===== src/rtl/pipe_ctrl_pkg.sv =====
// Shared pipeline-control definitions: FSM encoding,
// register-zero constant and default operand widths.
package pipe_ctrl_pkg;

  localparam int DEF_REG_ADDR_W = 5;
  localparam int REG_ZERO       = 0;

  localparam logic ST_RUN    = 1'b0;
  localparam logic ST_LSTALL = 1'b1;

  typedef enum logic {
    S_RUN    = ST_RUN,
    S_LSTALL = ST_LSTALL
  } state_e;

  typedef struct packed {
    logic pc_write;
    logic ifid_write;
    logic ifid_flush;
    logic haz_mux;
    logic pipe_en;
    logic stalling;
  } ctrl_t;

endpackage


===== src/rtl/sat_counter.sv =====
// Saturating up-counter with synchronous clear;
// clear wins over a same-cycle increment.
module sat_counter #(
  parameter int CNT_W = 16
) (
  input  logic             clk_i,
  input  logic             rst_ni,
  input  logic             clr_i,
  input  logic             inc_i,
  output logic [CNT_W-1:0] cnt_o
);

  logic [CNT_W-1:0] cnt_q;
  logic [CNT_W-1:0] cnt_d;

  always_comb begin
    cnt_d = cnt_q;
    if (clr_i) begin
      cnt_d = '0;
    end else if (inc_i && (cnt_q != '1)) begin
      cnt_d = cnt_q + CNT_W'(1);
    end
  end

  always_ff @(posedge clk_i) begin
    if (!rst_ni) begin
      cnt_q <= '0;
    end else begin
      cnt_q <= cnt_d;
    end
  end

  assign cnt_o = cnt_q;

endmodule


===== src/rtl/hazard_ctrl_unit.sv =====
// Load-use hazard detector with multi-cycle stall,
// branch flush, debug freeze and stall-cycle counter.
module hazard_ctrl_unit
  import pipe_ctrl_pkg::*;
#(
  parameter int REG_ADDR_W = DEF_REG_ADDR_W,
  parameter int LOAD_STALL = 1,
  parameter int CNT_W      = 16
) (
  input  logic                  clk,
  input  logic                  rst_n,
  input  logic [REG_ADDR_W-1:0] i_id_rs,
  input  logic [REG_ADDR_W-1:0] i_id_rt,
  input  logic                  i_id_uses_rs,
  input  logic                  i_id_uses_rt,
  input  logic [REG_ADDR_W-1:0] i_ex_rt,
  input  logic                  i_ex_mem_read,
  input  logic                  i_branch_taken,
  input  logic                  i_halt,
  input  logic                  i_cnt_clr,
  output logic                  o_pc_write,
  output logic                  o_ifid_write,
  output logic                  o_ifid_flush,
  output logic                  o_haz_mux,
  output logic                  o_pipe_en,
  output logic                  o_stalling,
  output logic [CNT_W-1:0]      o_stall_cnt
);

  localparam logic [3:0] REM_INIT = 4'(LOAD_STALL - 1);

  state_e     state_q;
  state_e     state_d;
  logic [3:0] rem_q;
  logic [3:0] rem_d;
  logic       stall_q;
  logic       stall_d;
  logic       ex_nz;
  logic       rs_hit;
  logic       rt_hit;
  logic       haz;
  ctrl_t      ctrl;

  assign ex_nz  = (i_ex_rt != REG_ADDR_W'(REG_ZERO));
  assign rs_hit = i_id_uses_rs && (i_ex_rt == i_id_rs);
  assign rt_hit = i_id_uses_rt && (i_ex_rt == i_id_rt);
  assign haz    = i_ex_mem_read && ex_nz && (rs_hit || rt_hit);

  always_comb begin
    state_d = state_q;
    rem_d   = rem_q;
    stall_d = stall_q;
    ctrl    = '0;
    priority case (1'b1)
      !rst_n: begin
        ctrl = '0;
      end
      i_halt: begin
        // freeze: state, rem and stall flag all hold
        ctrl.stalling = stall_q;
      end
      (state_q == S_LSTALL) || haz: begin
        ctrl.pipe_en  = 1'b1;
        ctrl.haz_mux  = 1'b1;
        ctrl.stalling = 1'b1;
        stall_d       = 1'b1;
        if (state_q == S_LSTALL) begin
          rem_d = rem_q - 4'd1;
          if (rem_q == 4'd1) begin
            state_d = S_RUN;
          end
        end else if (LOAD_STALL > 1) begin
          state_d = S_LSTALL;
          rem_d   = REM_INIT;
        end
      end
      default: begin
        ctrl.pipe_en    = 1'b1;
        ctrl.pc_write   = 1'b1;
        ctrl.ifid_write = 1'b1;
        ctrl.ifid_flush = i_branch_taken;
        stall_d         = 1'b0;
      end
    endcase
  end

  always_ff @(posedge clk) begin
    if (!rst_n) begin
      state_q <= S_RUN;
      rem_q   <= '0;
      stall_q <= 1'b0;
    end else begin
      state_q <= state_d;
      rem_q   <= rem_d;
      stall_q <= stall_d;
    end
  end

  sat_counter #(
    .CNT_W (CNT_W)
  ) u_cnt (
    .clk_i  (clk),
    .rst_ni (rst_n),
    .clr_i  (i_cnt_clr),
    .inc_i  (ctrl.haz_mux),
    .cnt_o  (o_stall_cnt)
  );

  assign o_pc_write   = ctrl.pc_write;
  assign o_ifid_write = ctrl.ifid_write;
  assign o_ifid_flush = ctrl.ifid_flush;
  assign o_haz_mux    = ctrl.haz_mux;
  assign o_pipe_en    = ctrl.pipe_en;
  assign o_stalling   = ctrl.stalling;

endmodule


===== config.mk =====
export PLATFORM = ihp-sg13g2
export DESIGN_NAME = hazard_ctrl_unit
export DESIGN_NICKNAME = d
export VERILOG_FILES = /design/src/rtl/pipe_ctrl_pkg.sv /design/src/rtl/sat_counter.sv /design/src/rtl/hazard_ctrl_unit.sv
export SDC_FILE = /design/constraint.sdc
export NUM_CORES = 1
export LEC_CHECK = 0
export BUFFER_PORTS_ARGS = -buffer_cell sg13g2_buf_1
export CAP_MARGIN = 40
export CELL_PAD_IN_SITES_DETAIL_PLACEMENT = 1
export CELL_PAD_IN_SITES_GLOBAL_PLACEMENT = 1
export CORE_UTILIZATION = 40
export DETAILED_ROUTE_END_ITERATION = 7
export PLACE_DENSITY_LB_ADDON = 0.08
export SETUP_SLACK_MARGIN = 0.4
export SLEW_MARGIN = 20
export SYNTH_ARGS = -nofsm -noshare
export SYNTH_HDL_FRONTEND = slang
export SYNTH_SLANG_ARGS = --single-unit

===== constraint.sdc =====
create_clock -name clk -period 1.85 [get_ports clk]
set_input_delay 0.0925 -clock clk [delete_from_list [all_inputs] [get_ports clk]]
set_output_delay 0.0925 -clock clk [all_outputs]
set_load 0.02 [all_outputs]

[Yosys cells after proc, flatten, opt, wreduce, memory -nomap -nowiden]
Cells that the tools add are included.
Storage, ports and cells
  register bits: 22
  output and inout bits: 22
Cells by class
  add/sub/neg operators: 2
  equal/unequal tests: 4
  multiplexer cells: 12
  bitwise operators: 2
  reduce and logical (&&, ||, !) cells: 11
Operators by type and width (count)
  adder 16 x 1 -> 16 bit (second input constant): 1
  != test 16 bit (second input constant): 1
  equality test 5 bit: 2
  two-way mux 1 bit: 9
  two-way mux 3 bit: 3
  logical AND 1 bit: 5
  nonzero test 5 bit: 1
  equality test 4 x 1 -> 1 bit (second input constant): 1
  subtractor 4 x 1 -> 4 bit (second input constant): 1
  AND reduction 3 bit: 1
  logical OR 1 bit: 2
  NOT 1 bit: 2
  AND reduction 2 bit: 1
  OR reduction 2 bit: 1

[Logic depth before layout (Yosys ltp)]
Gate-level depths: netlist of run 1.
  word-level depth: 9
  depth in mapped cells: 9

[By module]
Synthesis of run 1 repeated with hierarchy kept, for this count alone.
Unflattened totals
  cell total of the unflattened synthesis: 149
  area, all modules: 2407.7 um^2
Modules (own cells, without submodules)
  sat_counter: times used 1, cells an instance 95, area each 1578.5 um^2, sequential area each 783.8 um^2
  hazard_ctrl_unit: times used 1, cells an instance 54, area each 829.1 um^2, sequential area each 293.9 um^2

[Worst setup path before layout of run 1]
No wires, ideal clock.
  path kind: reg2reg
  start: reg u_cnt.cnt_q[6] (netlist: u_cnt.cnt_o[6])
  end: reg u_cnt.cnt_q[5] (netlist: u_cnt.cnt_o[5])
  arrival: 1.281 ns
  data required time: 1.726 ns
  setup slack: 0.445 ns
  stages on the path, launching flop included: 10
  clock period less this slack: 1.405 ns
  cells stage by stage: dfrbpq_1 -> and4_1 -> nand3_1 -> or4_1 -> buf_4 -> nor2b_1 -> nand3_1 -> buf_8 -> xor2_1 -> nor2_1
Between the ends
  longest elaborated chain between the ends: 2
RTL lines
  start: declaration: RTL line sat_counter.sv:13  | logic [CNT_W-1:0] cnt_q;
  start signal: assignment: RTL line sat_counter.sv:29  | cnt_q <= cnt_d;
  != test 16 bit: RTL line sat_counter.sv:20  | end else if (inc_i && (cnt_q != '1)) begin
  logical AND 1 bit: RTL line sat_counter.sv:20
No other way between the ends.
A chain may end at the register's enable or synchronous reset.

[Worst setup path after layout of run 1]
  start: reg u_cnt.cnt_q[7] (netlist: u_cnt.cnt_o[7])
  end: reg u_cnt.cnt_q[7] (netlist: u_cnt.cnt_o[7])
Between the ends
  longest elaborated chain between the ends: 2
  elaborated cells between the ends (all ways): 3
  classes of those cells: add/sub: 1; eq/ne: 1; reduce/logical: 1
RTL lines
  branches (longest 2 deep; another with adder 16 x 1 -> 16 bit)
Parallel ways; which one is timed is not known.

==> metrics.json, run 1 <==
{
  "worst_setup_path": {
    "critical_path_arrival_ns": 1.44,
    "critPathLaunchType": "flip-flop",
    "critPathRequiredTime_ns": 1.93,
    "cp-endpoint": "u_cnt.cnt_o[7]",
    "crit_fanout": 7,
    "worst-r2r-cell-count": 8,
    "reg2reg_to": "u_cnt.cnt_o[7]",
    "path_class": "reg2reg",
    "r2r_start": "u_cnt.cnt_o[7]",
    "critical_path_capture_point_type": "flip-flop",
    "r2r_slack_ns": 0.48,
    "crit_path_start": "u_cnt.cnt_o[7]"
  },
  "timing": {
    "finalCritPeriodShare_pct": 73.84,
    "fmax_mhz": 732.1,
    "worst_slew_pin_slew_ns": 0.2472,
    "slew_violations": 0,
    "worst_hold_slack_ns": 0.07337,
    "unrepaired_setup_endpoints_after_global_routing": "yes",
    "maxSlewHeadroom_pct": 90.14,
    "clock-skew-final_ns": 0.004409,
    "fin_tns_setup_ns": 0,
    "minimum_clock_period_after_layout_ns": 1.366,
    "max_fanout_violation_count": 0,
    "setup-violations-final": 0,
    "timing.final.hold_violations": 0
  },
  "layout": {
    "fillCellCount": 404,
    "layout-area-overhead-vs-synth_pct": 26.76,
    "fraction_of_final_layout_cells_sized_beyond_drive_strength_1_pct": 6.167,
    "num-nets-final": 250,
    "n_antenna_cell": 0,
    "instances_no_fill": 227
  },
  "floorplanning": {
    "well_tap_count": 0,
    "initial_core_util_pct": 42.94,
    "row_count": 19,
    "coreArea_sq_um": 5447,
    "fp.dieH_um": 111.5,
    "die_w_um": 111.5,
    "count_of_pins_on_the_block_boundary": 45,
    "die_area_sq_um": 12420
  },
  "placement": {
    "port_buffers": 44,
    "gp_routability_congestion": 0.5642,
    "placed_cells": 211,
    "detailed_place_hpwl_um": 4061
  },
  "cts": {
    "clk-insertion-delay-late_ns": 0.20,
    "cts_hold_repair.buffers": 0,
    "clk_root_buffer_cell": "buf_4",
    "clk_pin_slew_worst_paths_ns": 0.05,
    "cts_tree": "built",
    "h-tree-depth": 2,
    "worst_case_clock_buffer_depth": 2,
    "total_clock_buffers_created_by_cts": 5,
    "tritoncts_num_sinks": 22
  },
  "power": {
    "clockPowerShare_pct": 23.6,
    "netSwitchingPower_uw": 146.6,
    "power_switching_share_pct": 16.03,
    "power_density_nw_per_um2": 308.5,
    "share_comb_of_total_power_pct": 6.2,
    "seqPwrFrac_pct": 70.3,
    "total_leakage_power_uw": 0.1417,
    "intPower_uw": 767.9,
    "vdd_drop_max_uv": 3292
  },
  "run_status": {
    "status": "finished clean"
  },
  "routing": {
    "drcViolationCount": 0,
    "vias": 1188,
    "route.final.wire_length_um": 5084,
    "detailedRoute.firstPassIterationCount": 4,
    "routed_via_density": 5.233,
    "wl_per_cell_um": 22.40,
    "drt_first_iter_violations": 74,
    "ant_nets": 0
  },
  "synth": {
    "ys_seq_elements": 22,
    "synth_area_sq_um": 2339,
    "muxShareOfSynthArea_pct": 0,
    "dominant_combinational_cell_family_by_area_after_synthesis": "simple AND/OR/NAND/NOR gates",
    "synth_sequential_area_ratio_pct": 46.08,
    "yosys.area_share.simple_pct": 28.55,
    "syn-instance-count": 147,
    "avg_cell_area_syn_sq_um": 15.91,
    "synth.yosys.warnings": 1,
    "post_synth_xor_area_fraction_pct": 12.41,
    "complex_gate_fraction_of_the_synthesized_area_pct": 7.834,
    "synth.distinct_cells": 26
  },
  "global_route": {
    "globalRouteTotalUtil_pct": 5.897,
    "grt_max_degree": 9,
    "global_route_wire_length_before_repair_um": 7876,
    "gr-total-overflow": 0,
    "antenna_found_initial": 0,
    "grt_pass1_vias": 1230
  },
  "min_path": {
    "hold_path.class": "in2reg"
  },
  "job": {
    "drv_cap": 0
  }
}
## layout make-up
cell class              instances  area, sq um  share of cell area (%)
multi-input cells             110         1152                   38.86
flip-flops and latches         22         1085                   36.60
repair buffers                 58        440.9                   14.87
tie cells                      22        159.7                   5.386
clock buffers                   5        72.58                   2.448
inverters                       8        43.55                   1.469
clock inverters                 2        10.89                  0.3672
## critical path, stage by stage (launching register included)
cell	delay (ns)
dfrbpq_2	0.21
and4_1	0.17
nand3_1	0.16
or4_1	0.26
nor2b_1	0.11
nand3_1	0.06
buf_2	0.12
or3_1	0.09
a21oi_1	0.06
## how the worst min path moves through the flow
| stage | cells after the start | end | from | slack, ns |
|---|---|---|---|---|
| 3_5_place_dp | 2 | state_q | state_q | 0.28 |
| 2_1_floorplan | 2 | state_q | rst_n | 0.18 |
| 6_report | 2 | rem_q[0] | rst_n | 0.07 |
| 4_1_cts | 2 | rem_q[0] | rst_n | 0.07 |
| 5_1_grt | 2 | rem_q[0] | rst_n | 0.08 |
| 3_3_place_gp | 2 | state_q | state_q | 0.26 |
## sequential cells by signal (all words and copies together), names as in the netlist
| register | cells |
|---|---|
| rem_q | 4 |
| u_cnt.cnt_o | 16 |
| stall_q | 1 |
| state_q | 1 |
## cells by family after synthesis
logic type                after synthesis
other                                   1
DFF                                    22
and+or+nand+nor                        70
xor gates and xnor gates               20
buffers and inverters                  14
AOI/OAI and AO/OA                      20
## power by group through the flow
stage	clock, uW	sequential, uW	combinational [uW]
global route	246	642	63.2
CTS	226	642	55.8
global placement	0	651	53.6
finish	215	643	56.3
floorplan	0	651	31.3
detailed placement	0	651	55.5
## per-layer routing
metal / wire length [um] / up-vias / global-route usage [%]
Metal1: - / 657 / -
Metal5: 0 / - / 0
Metal4: 35 / 0 / 0
Metal2: 2983 / 521 / 15.94
Metal3: 2065 / 10 / 8.586
## placed cells by master (no fill, tap or decap), drive strengths merged
cell type / n
and4: 2
a22oi: 1
tiehi: 22
nor2: 15
or4: 2
nor4: 4
nand4: 8
nand3: 6
and2: 10
a21oi: 9
dfrbpq: 22
nor2b: 4
xnor2: 3
nand2b: 3
nand2: 7
nand3b: 1
o21ai: 10
inv: 10
buf: 63
nor3: 4
or3: 4
xor2: 17
## synthesized netlist by cell type
| library cell | count | area, sq um |
|---|---|---|
| inv_1 | 8 | 43.55 |
| nor4_1 | 3 | 32.66 |
| and4_1 | 2 | 29.03 |
| and2_1 | 10 | 90.72 |
| a22oi_1 | 1 | 10.85 |
| nor2_1 | 15 | 108.9 |
| xor2_1 | 17 | 246.8 |
| tiehi | 1 | 7.258 |
| buf_1 | 3 | 21.77 |
| buf_4 | 1 | 14.52 |
| or4_1 | 2 | 29.03 |
| nand4_1 | 8 | 87.09 |
| buf_8 | 1 | 23.59 |
| a21oi_1 | 9 | 81.65 |
| nor4_2 | 1 | 21.77 |
| nand2_1 | 7 | 50.80 |
| buf_2 | 1 | 9.072 |
| o21ai_1 | 10 | 90.72 |
| nand2b_1 | 3 | 27.22 |
| or3_1 | 4 | 50.80 |
| nand3b_1 | 1 | 12.70 |
| dfrbpq_1 | 22 | 1078 |
| nor3_1 | 4 | 36.29 |
| nor2b_1 | 4 | 36.29 |
| xnor2_1 | 3 | 43.55 |
| nand3_1 | 6 | 54.43 |
## stage by stage
step | instance area, sq um | worst slack (ns) | utilization, % | power, uW
2_1_floorplan | 2491 | 0.4454 | - | 682.4
3_3_place_gp | 2794 | 0.3257 | 51.30 | 704.8
3_5_place_dp | 2794 | 0.2725 | 51.30 | 706.6
4_1_cts | 2912 | 0.4343 | 53.46 | 923.4
5_1_grt | 2965 | 0.3810 | 54.43 | 950.7
6_report | 2965 | 0.4840 | 54.43 | 914.6
## repair_timing
item | in CTS | in global routing
setup buffers | 3 | 6
endpoints found under the setup margin | 8 | 8
pin swaps | 2 | 3
resized for setup | 2 | 5
No activity file was read; power rests on OpenSTA's default activity.
==> run 2, diff against run 1 <==
ABC_AREA = 1   (was unset)
CORE_UTILIZATION = 39   (was 40)
clock period = 1.3 ns   (was 1.85 ns; I/O delays follow)
==> run 2 against run 1 <==
- highest routed layer unchanged
- the flow now finishes with violations (setup timing)
- maximum frequency is 5.1% lower
- clock-buffer cell count increased by 1
- synthesized area grew 7.3%
==> metrics.json, run 2 <==
{
  "run_status": {
    "status": "finished with violations",
    "violations": "setup timing"
  },
  "worst_setup_path": {
    "critPathSlowestCell": "dfrbpq_2",
    "critPathLaunchType": "flip-flop",
    "crit_fanout": {"value": 8, "change": "+1"},
    "path_class": "reg2reg",
    "r2r_start": "u_cnt.cnt_o[0]",
    "critical_path_capture_point_type": "flip-flop",
    "reg2reg_to": "u_cnt.cnt_o[3]",
    "critical_path_arrival": {"value": 1.51, "unit": "ns", "change": "+0.07 ns"},
    "timing.critical_path.cells": "nand3_1, buf_1, nor3_2, nand4_1, nor3_2, nand4_1, nand2_2, buf_4, nand2_1, a21oi_1",
    "worst-r2r-cell-count": {"value": 10, "change": "+2"},
    "r2r_slack": {"value": -0.14, "unit": "ns", "change": "-0.62 ns"},
    "critPathRequiredTime": {"value": 1.37, "unit": "ns", "change": "-0.56 ns"},
    "cp-endpoint": "u_cnt.cnt_o[3]",
    "crit_path_max_incr_delay": {"value": 0.19, "unit": "ns", "change": "-0.07 ns"},
    "crit_path_start": "u_cnt.cnt_o[0]"
  },
  "min_path": {
    "hold_path.class": "in2reg",
    "hold-path-cell-count": {"value": 3, "change": "+1"}
  },
  "timing": {
    "fin_ws": {"value": -0.1388, "unit": "ns", "change": "-0.6228 ns"},
    "fmax": {"value": 695.0, "unit": "MHz", "change": "-5.1%"},
    "maxSlewHeadroom": {"value": 92.69, "unit": "%", "change": "+2.5 points"},
    "worst_slew_pin_slew": {"value": 0.1833, "unit": "ns", "change": "-0.06390 ns"},
    "timing.final.hold_violations": {"value": 0, "change": "unchanged"},
    "setup-violations-final": {"value": 16, "change": "+16"},
    "slew_violations": {"value": 0, "change": "unchanged"},
    "unrepaired_setup_endpoints_after_global_routing": "yes",
    "max_fanout_violation_count": {"value": 0, "change": "unchanged"},
    "clock-skew-final": {"value": 0.006230, "unit": "ns", "change": "+0.001821 ns"},
    "minimum_clock_period_after_layout": {"value": 1.439, "unit": "ns", "change": "+0.07281 ns"},
    "finalCritPeriodShare": {"value": 110.7, "unit": "%", "change": "+37 points"}
  },
  "global_route": {
    "grt_pass1_vias": {"value": 1523, "change": "+24%"},
    "globalRouteTotalUtil": {"value": 6.305, "unit": "%", "change": "+0.41 points"},
    "global_route_wire_length_before_repair": {"value": 9489, "unit": "um", "change": "+20%"},
    "gr-total-overflow": {"value": 0, "change": "unchanged"},
    "antenna_found_initial": {"value": 0, "change": "unchanged"},
    "grt_max_degree": {"value": 9, "change": "unchanged"}
  },
  "synth": {
    "synth_top_area_share": {"value": 42.95, "unit": "%", "change": "-3.1 points"},
    "synth.distinct_cells": {"value": 22, "change": "-15%"},
    "synth_sequential_area_ratio": {"value": 42.95, "unit": "%", "change": "-3.1 points"},
    "synth_most_common_cell": "nand2_1",
    "synth_commonest_cells": "nand2_1 (50), inv_1 (32), nor2_1 (25), dfrbpq_1 (22), a21oi_1 (17)",
    "synth.yosys.warnings": {"value": 1, "change": "unchanged"},
    "ys_seq_elements": {"value": 22, "change": "unchanged"},
    "leading_area_contributor_after_synthesis": "dfrbpq_1",
    "synth_top_cells_by_area": "dfrbpq_1 (43%), nand2_1 (14%), nor2_1 (7.2%), inv_1 (6.9%), a21oi_1 (6.1%)",
    "avg_cell_area_syn": {"value": 12.74, "unit": "sq um", "change": "-20%"},
    "synth_area": {"value": 2509, "unit": "sq um", "change": "+7.3%"},
    "syn-instance-count": {"value": 197, "change": "+34%"},
    "dominantRegCellSynth": "dfrbpq_1"
  },
  "routing": {
    "wl_per_cell": {"value": 20.64, "unit": "um", "change": "-7.9%"},
    "vias": {"value": 1508, "change": "+27%"},
    "routed_via_density": {"value": 4.944, "change": "-5.5%"},
    "detailedRoute.firstPassIterationCount": {"value": 4, "change": "unchanged"},
    "route.final.wire_length": {"value": 6294, "unit": "um", "change": "+24%"},
    "drt_first_iter_violations": {"value": 70, "change": "-5.4%"},
    "ant_nets": {"value": 0, "change": "unchanged"},
    "drcViolationCount": {"value": 0, "change": "unchanged"}
  },
  "cts": {
    "total_clock_buffers_created_by_cts": {"value": 5, "change": "unchanged"},
    "h-tree-depth": {"value": 2, "change": "unchanged"},
    "clk-insertion-delay-late": {"value": 0.19, "unit": "ns", "change": "about the same"},
    "cts_tree": "built",
    "clk_root_buffer_cell": "buf_4",
    "worst_case_clock_buffer_depth": {"value": 2, "change": "unchanged"},
    "clk_pin_slew_worst_paths": {"value": 0.05, "unit": "ns", "change": "about the same"},
    "cts_hold_repair.buffers": {"value": 0, "change": "unchanged"},
    "tritoncts_num_sinks": {"value": 22, "change": "unchanged"}
  },
  "layout": {
    "largest_register_ff_count": {"value": 16, "change": "unchanged"},
    "finish.instance_area": {"value": 3812, "unit": "sq um", "change": "+29%"},
    "fraction_of_final_layout_cells_sized_beyond_drive_strength_1": {"value": 21.97, "unit": "%", "change": "+16 points"},
    "combined_area_of_the_multi_input_logic_cells": {"value": 1301, "unit": "sq um", "change": "+13%"},
    "register_area": {"value": 1083, "unit": "sq um", "change": "-0.17%"},
    "n_antenna_cell": {"value": 0, "change": "unchanged"},
    "instances_no_fill": {"value": 305, "change": "+34%"},
    "leading_cell_type_in_the_layout_fill_and_taps_excluded": "buf_1",
    "layout-area-overhead-vs-synth_pct": 51.92,
    "commonest_non_fill_non_tap_cells_in_the_layout": "buf_1 (60), nand2_1 (37), inv_1 (28), tiehi (22)",
    "num-nets-final": {"value": 327, "change": "+31%"},
    "fillCellCount": {"value": 446, "change": "+10%"}
  },
  "floorplanning": {
    "row_count": {"value": 20, "change": "+1"},
    "initial_core_util": {"value": 41.66, "unit": "%", "change": "-1.3 points"},
    "die_w": {"value": 115.2, "unit": "um", "change": "+3.4%"},
    "count_of_pins_on_the_block_boundary": {"value": 45, "change": "unchanged"},
    "fp.dieH": {"value": 115.2, "unit": "um", "change": "+3.4%"},
    "coreArea": {"value": 6024, "unit": "sq um", "change": "+11%"},
    "well_tap_count": {"value": 0, "change": "unchanged"},
    "die_area": {"value": 13270, "unit": "sq um", "change": "+6.8%"}
  },
  "placement": {
    "detailed_place_hpwl": {"value": 4577, "unit": "um", "change": "+13%"},
    "port_buffers": {"value": 44, "change": "unchanged"},
    "placed_cells": {"value": 275, "change": "+30%"},
    "area_after_dpl": {"value": 3057, "unit": "sq um", "change": "+9.4%"},
    "gp_routability_congestion": {"value": 0.5037, "change": "-11%"}
  },
  "power": {
    "power_density": {"value": 357.4, "unit": "nW/um^2", "change": "+16%"},
    "total_leakage_power": {"value": 0.1273, "unit": "uW", "change": "-10%"},
    "vdd_drop_max": {"value": 4109, "unit": "uV", "change": "+25%"}
  },
  "job": {
    "drv_cap": {"value": 0, "change": "unchanged"}
  }
}
## run 2: changes by cell type after synthesis, sizes merged, moves of 8 or more
cell,before,now
xor2,17,5
nand2,7,51
inv,8,32
and2,10,1
a21oi,9,17
nor2,15,26
## run 2: how the worst min path moves through the flow
| stage | from | endpoint | slack, ns |
|---|---|---|---|
| 2_1_floorplan | rst_n | rem_q[3] | 0.15 |
| 3_3_place_gp | rst_n | rem_q[3] | 0.25 |
| 3_5_place_dp | rst_n | rem_q[3] | 0.26 |
| 4_1_cts | rst_n | rem_q[3] | 0.05 |
| 5_1_grt | rst_n | rem_q[3] | 0.05 |
| 6_report | rst_n | rem_q[3] | 0.05 |
## run 2: power breakdown
part	total (uW)	switching (uW)	internal, uW
combinational	131	58.9	71.9
clock	317	162	155
sequential	914	0.341	914
total	1360	221	1140
## run 2: per-layer routing
layer	vias to the layer above	share of wire (%)	wire length (um)	global-route usage [%]
Metal4	0	1.9	117	0
Metal3	16	37	2333	8.593
Metal5	-	0	0	0
Metal1	825	-	-	-
Metal2	667	61	3843	17.88
## run 2: per-stage QoR
stage               setup TNS [ns]  util [%]  hold slack (ns)  setup WS [ns]  total power, uW
floorplan                   -3.957         -           0.1521        -0.2833            970.3
global placement                 0     50.75           0.2512        0.01351             1002
detailed placement         -0.2037     50.75           0.2573       -0.02793             1003
CTS                       -0.04364     58.13          0.04613       -0.02032             1338
global route                -3.742     63.28          0.04788        -0.2615             1406
finish                      -1.807     63.28          0.04697        -0.1388             1362
## run 2: area by class of cell
type / count / share of cell area (%)
clock buffer: 6 / 2.094
clock inverter: 2 / 0.2856
inverter: 32 / 5.236
multi-input combinational: 138 / 34.13
sequential: 22 / 28.42
tie: 22 / 4.188
timing repair buffer: 83 / 25.65
## run 2: critical path, delay by kind of cell (launching register included)
family	cells	cell delay, ns
AO/OA/AOI/OAI	1	0.07
buffers and inverters	2	0.23
flip-flops	1	0.19
AND/OR/NAND/NOR	7	0.81
## run 2: repair_timing
action                                  CTS  global route
endpoints found under the setup margin   22            24
pin swaps                                13             7
resized for setup                        38            39
setup buffers                            12            10
## run 2: cell families after synthesis
family	Yosys count	synth area share, %
AND/OR/NAND/NOR	108	34.71
buffers and inverters	36	9.400
AO/OA/AOI/OAI	22	8.025
flip-flops	22	42.95
other	1	0.2892
XOR/XNOR	8	4.628
==> run 3, diff against run 2 <==
clock period = 1.5 ns   (was 1.3 ns; I/O delays follow)
==> run 3 against run 2 <==
- the run now ends clean
- final cell count is 6.6% lower
- largest cell class unchanged
- register-to-register slack better by 0.29 ns
- maximum frequency is 6.5% higher
- worst hold slack better by 0.0095 ns
- first-iteration DRC count is 43% lower
- clock skew is 0.00068 ns lower
- non-clock buffer count is 19 lower
- via count is 12% lower
==> metrics.json, run 3 (synthesis results as in run 2) <==
{
  "run_status": {
    "status": "finished clean"
  },
  "timing": {
    "maxSlewHeadroom": {"value": 88.23, "unit": "%", "change": "-4.5 points"},
    "setup-violations-final": {"value": 0, "change": "-16"},
    "slew_violations": {"value": 0, "change": "unchanged"},
    "fmax": {"value": 740.0, "unit": "MHz", "change": "+6.5%"},
    "worst_slew_pin_slew": {"value": 0.2951, "unit": "ns", "change": "+0.1118 ns"},
    "unrepaired_setup_endpoints_after_global_routing": "yes",
    "fin_ws": {"value": 0.1487, "unit": "ns", "change": "+0.2875 ns"},
    "finalCritPeriodShare": {"value": 90.09, "unit": "%", "change": "-21 points"},
    "fin_tns_setup": {"value": 0, "unit": "ns", "change": "+1.807 ns"},
    "max_fanout_violation_count": {"value": 0, "change": "unchanged"},
    "timing.final.hold_violations": {"value": 0, "change": "unchanged"},
    "minimum_clock_period_after_layout": {"value": 1.351, "unit": "ns", "change": "-0.08749 ns"},
    "clock-skew-final": {"value": 0.005546, "unit": "ns", "change": "-0.0006838 ns"}
  },
  "floorplanning": {
    "initial_core_util": {"value": 41.66, "unit": "%", "change": "unchanged"},
    "count_of_pins_on_the_block_boundary": {"value": 45, "change": "unchanged"},
    "die_area": {"value": 13270, "unit": "sq um", "change": "unchanged"},
    "well_tap_count": {"value": 0, "change": "unchanged"},
    "fp.dieH": {"value": 115.2, "unit": "um", "change": "unchanged"},
    "row_count": {"value": 20, "change": "unchanged"},
    "die_w": {"value": 115.2, "unit": "um", "change": "unchanged"},
    "coreArea": {"value": 6024, "unit": "sq um", "change": "unchanged"}
  },
  "worst_setup_path": {
    "r2r_slack": {"value": 0.15, "unit": "ns", "change": "+0.29 ns"},
    "path_buf_inv": {"value": 3, "change": "+1"},
    "crit_path_max_incr_delay": {"value": 0.19, "unit": "ns", "change": "about the same"},
    "cp-endpoint": "u_cnt.cnt_o[3]",
    "timing.critical_path.cells": "nand3_1, nor3_2, nand4_1, nor3_2, nand4_1, buf_1, buf_2, buf_2, nand3_1, a21oi_2",
    "worst-r2r-cell-count": {"value": 10, "change": "unchanged"},
    "crit_fanout": {"value": 3, "change": "-5"},
    "cp_num_cells": {"value": 10, "change": "unchanged"},
    "critPathLaunchType": "flip-flop",
    "critPathRequiredTime": {"value": 1.58, "unit": "ns", "change": "+0.21 ns"},
    "reg2reg_to": "u_cnt.cnt_o[3]",
    "critical_path_capture_point_type": "flip-flop",
    "critPathSlowestCell": "dfrbpq_2",
    "crit_path_start": "u_cnt.cnt_o[0]",
    "critical_path.top_delay_family": "simple AND/OR/NAND/NOR gates",
    "critical_path_arrival": {"value": 1.43, "unit": "ns", "change": "-0.08 ns"},
    "path_class": "reg2reg",
    "r2r_start": "u_cnt.cnt_o[0]"
  },
  "power": {
    "total_leakage_power": {"value": 0.1467, "unit": "uW", "change": "+15%"},
    "netSwitchingPower": {"value": 174.3, "unit": "uW", "change": "-21%"},
    "power_density": {"value": 332.5, "unit": "nW/um^2", "change": "-7.0%"},
    "seqPwrFrac": {"value": 70.7, "unit": "%", "change": "+3.6 points"},
    "vdd_drop_max": {"value": 3198, "unit": "uV", "change": "-22%"},
    "power_switching_share": {"value": 15.54, "unit": "%", "change": "-0.71 points"},
    "clockPowerShare": {"value": 23.0, "unit": "%", "change": "-0.3 points"},
    "share_comb_of_total_power": {"value": 6.3, "unit": "%", "change": "-3.3 points"},
    "intPower": {"value": 947.2, "unit": "uW", "change": "-17%"}
  },
  "cts": {
    "clk-insertion-delay-late": {"value": 0.19, "unit": "ns", "change": "about the same"},
    "clk_root_buffer_cell": "buf_4",
    "total_clock_buffers_created_by_cts": {"value": 5, "change": "unchanged"},
    "cts_tree": "built",
    "h-tree-depth": {"value": 2, "change": "unchanged"},
    "clk_pin_slew_worst_paths": {"value": 0.05, "unit": "ns", "change": "about the same"},
    "worst_case_clock_buffer_depth": {"value": 2, "change": "unchanged"},
    "tritoncts_num_sinks": {"value": 22, "change": "unchanged"}
  },
  "routing": {
    "wl_per_cell": {"value": 18.39, "unit": "um", "change": "-11%"},
    "drt_first_iter_violations": {"value": 40, "change": "-43%"},
    "route.final.wire_length": {"value": 5241, "unit": "um", "change": "-17%"},
    "routed_via_density": {"value": 4.677, "change": "-5.4%"},
    "drcViolationCount": {"value": 0, "change": "unchanged"},
    "vias": {"value": 1333, "change": "-12%"},
    "detailedRoute.firstPassIterationCount": {"value": 3, "change": "-1"},
    "ant_nets": {"value": 0, "change": "unchanged"}
  },
  "global_route": {
    "groute.layer.metal2.usage": {"value": 13.90, "unit": "%", "change": "-4.0 points"},
    "grt_pass1_vias": {"value": 1487, "change": "-2.4%"},
    "global_route.peak_usage_layer": "Metal2",
    "grt_max_degree": {"value": 9, "change": "unchanged"},
    "antenna_found_initial": {"value": 0, "change": "unchanged"},
    "globalRouteTotalUtil": {"value": 5.520, "unit": "%", "change": "-0.78 points"},
    "global_route_wire_length_before_repair": {"value": 8488, "unit": "um", "change": "-11%"},
    "gr-total-overflow": {"value": 0, "change": "unchanged"},
    "metal4_usage": {"value": 0, "unit": "%", "change": "unchanged"},
    "grtUsagemetal3": {"value": 8.829, "unit": "%", "change": "+0.24 points"}
  },
  "layout": {
    "num-nets-final": {"value": 308, "change": "-5.8%"},
    "largest_register_ff_count": {"value": 16, "change": "unchanged"},
    "combined_area_of_the_multi_input_logic_cells": {"value": 1325, "unit": "sq um", "change": "+1.8%"},
    "instances_no_fill": {"value": 285, "change": "-6.6%"},
    "layout.core_utilization": {"value": 55.99, "unit": "%", "change": "-7.3 points"},
    "layout-area-overhead-vs-synth_pct": 34.42,
    "leading_cell_type_in_the_layout_fill_and_taps_excluded": "buf_1",
    "fillCellCount": {"value": 475, "change": "+6.5%"},
    "fraction_of_final_layout_cells_sized_beyond_drive_strength_1": {"value": 21.05, "unit": "%", "change": "-0.91 points"},
    "commonest_non_fill_non_tap_cells_in_the_layout": "buf_1 (52), inv_1 (33), nand2_1 (30), tiehi (22), nand2_2 (21)",
    "register_area": {"value": 1085, "unit": "sq um", "change": "+0.17%"},
    "n_antenna_cell": {"value": 0, "change": "unchanged"}
  },
  "placement": {
    "placed_cells": {"value": 267, "change": "-2.9%"},
    "gp_routability_congestion": {"value": 0.5031, "change": "-0.12%"},
    "port_buffers": {"value": 44, "change": "unchanged"},
    "placement.setup.worst_slack": {"value": 0.01437, "unit": "ns", "change": "+0.04230 ns"},
    "detailed_place_hpwl": {"value": 4122, "unit": "um", "change": "-9.9%"}
  },
  "min_path": {
    "hold_path.class": "in2reg"
  },
  "job": {
    "drv_cap": {"value": 0, "change": "unchanged"}
  }
}
[run 3: changes by cell type in the layout (fill, tap and decap cells not counted), moves of 3 or more]
cell,delta
nand2_1,-7
a21oi_1,-3
inv_2,-3
nand2_2,+7
buf_1,-8
buf_8,-6
buf_16,-5
inv_1,+5
a21oi_2,+3
[run 3: per-stage QoR]
| stage | hold WS (ns) | total power [uW] | instance area [sq um] |
|---|---|---|---|
| 2_1_floorplan | 0.1621 | 841.0 | 2671 |
| 3_3_place_gp | 0.2580 | 867.5 | 3001 |
| 3_5_place_dp | 0.2603 | 868.0 | 3001 |
| 4_1_cts | 0.05379 | 1127 | 3271 |
| 5_1_grt | 0.05484 | 1162 | 3373 |
| 6_report | 0.05647 | 1122 | 3373 |
[run 3: layout make-up]
class / count / area share [%]
clock buffers: 5 / 2.152
clock inverters: 2 / 0.3228
flip-flops and latches: 22 / 32.17
inverters: 32 / 5.218
tie cells: 22 / 4.734
repair buffers: 64 / 16.14
multi-input cells: 138 / 39.27
[run 3: repair_timing]
action | in CTS | in global routing
setup buffers | 9 | 2
pin swaps | 12 | 15
setup endpoints to repair | 17 | 18
hold buffers | 0 | 0
resized for setup | 24 | 24
[run 3: metal layers]
layer   share of wire, %  routed length, um
Metal2                59               3071
Metal3                41               2159
Metal4              0.21                 11
Metal5                 0                  0
[run 3: how the worst min path moves through the flow]
stage                     startpoint        to  slack (ns)  depth (start not counted)
final                          rst_n  rem_q[3]        0.06                          3
after floorplan                rst_n  rem_q[3]        0.16                          2
after global routing           rst_n  rem_q[3]        0.05                          3
after global placement         rst_n  rem_q[3]        0.26                          3
after detailed placement       rst_n  rem_q[3]        0.26                          3
after CTS                      rst_n  rem_q[3]        0.05                          3
[run 3: worst reg2reg max path: cells and delay by family (launching register included)]
kind,cells,stage delay [ns]
AO/OA/AOI/OAI,1,0.06
buffers and inverters,3,0.27
flip-flops,1,0.19
AND/OR/NAND/NOR,6,0.71
[run 3: power groups by stage]
stage | combinational [uW] | clock [uW] | sequential [uW]
2_1_floorplan | 37.4 | 0 | 804
3_3_place_gp | 64.3 | 0 | 803
3_5_place_dp | 64.7 | 0 | 803
4_1_cts | 67.3 | 268 | 792
5_1_grt | 79.6 | 291 | 792
6_report | 70.1 | 259 | 793
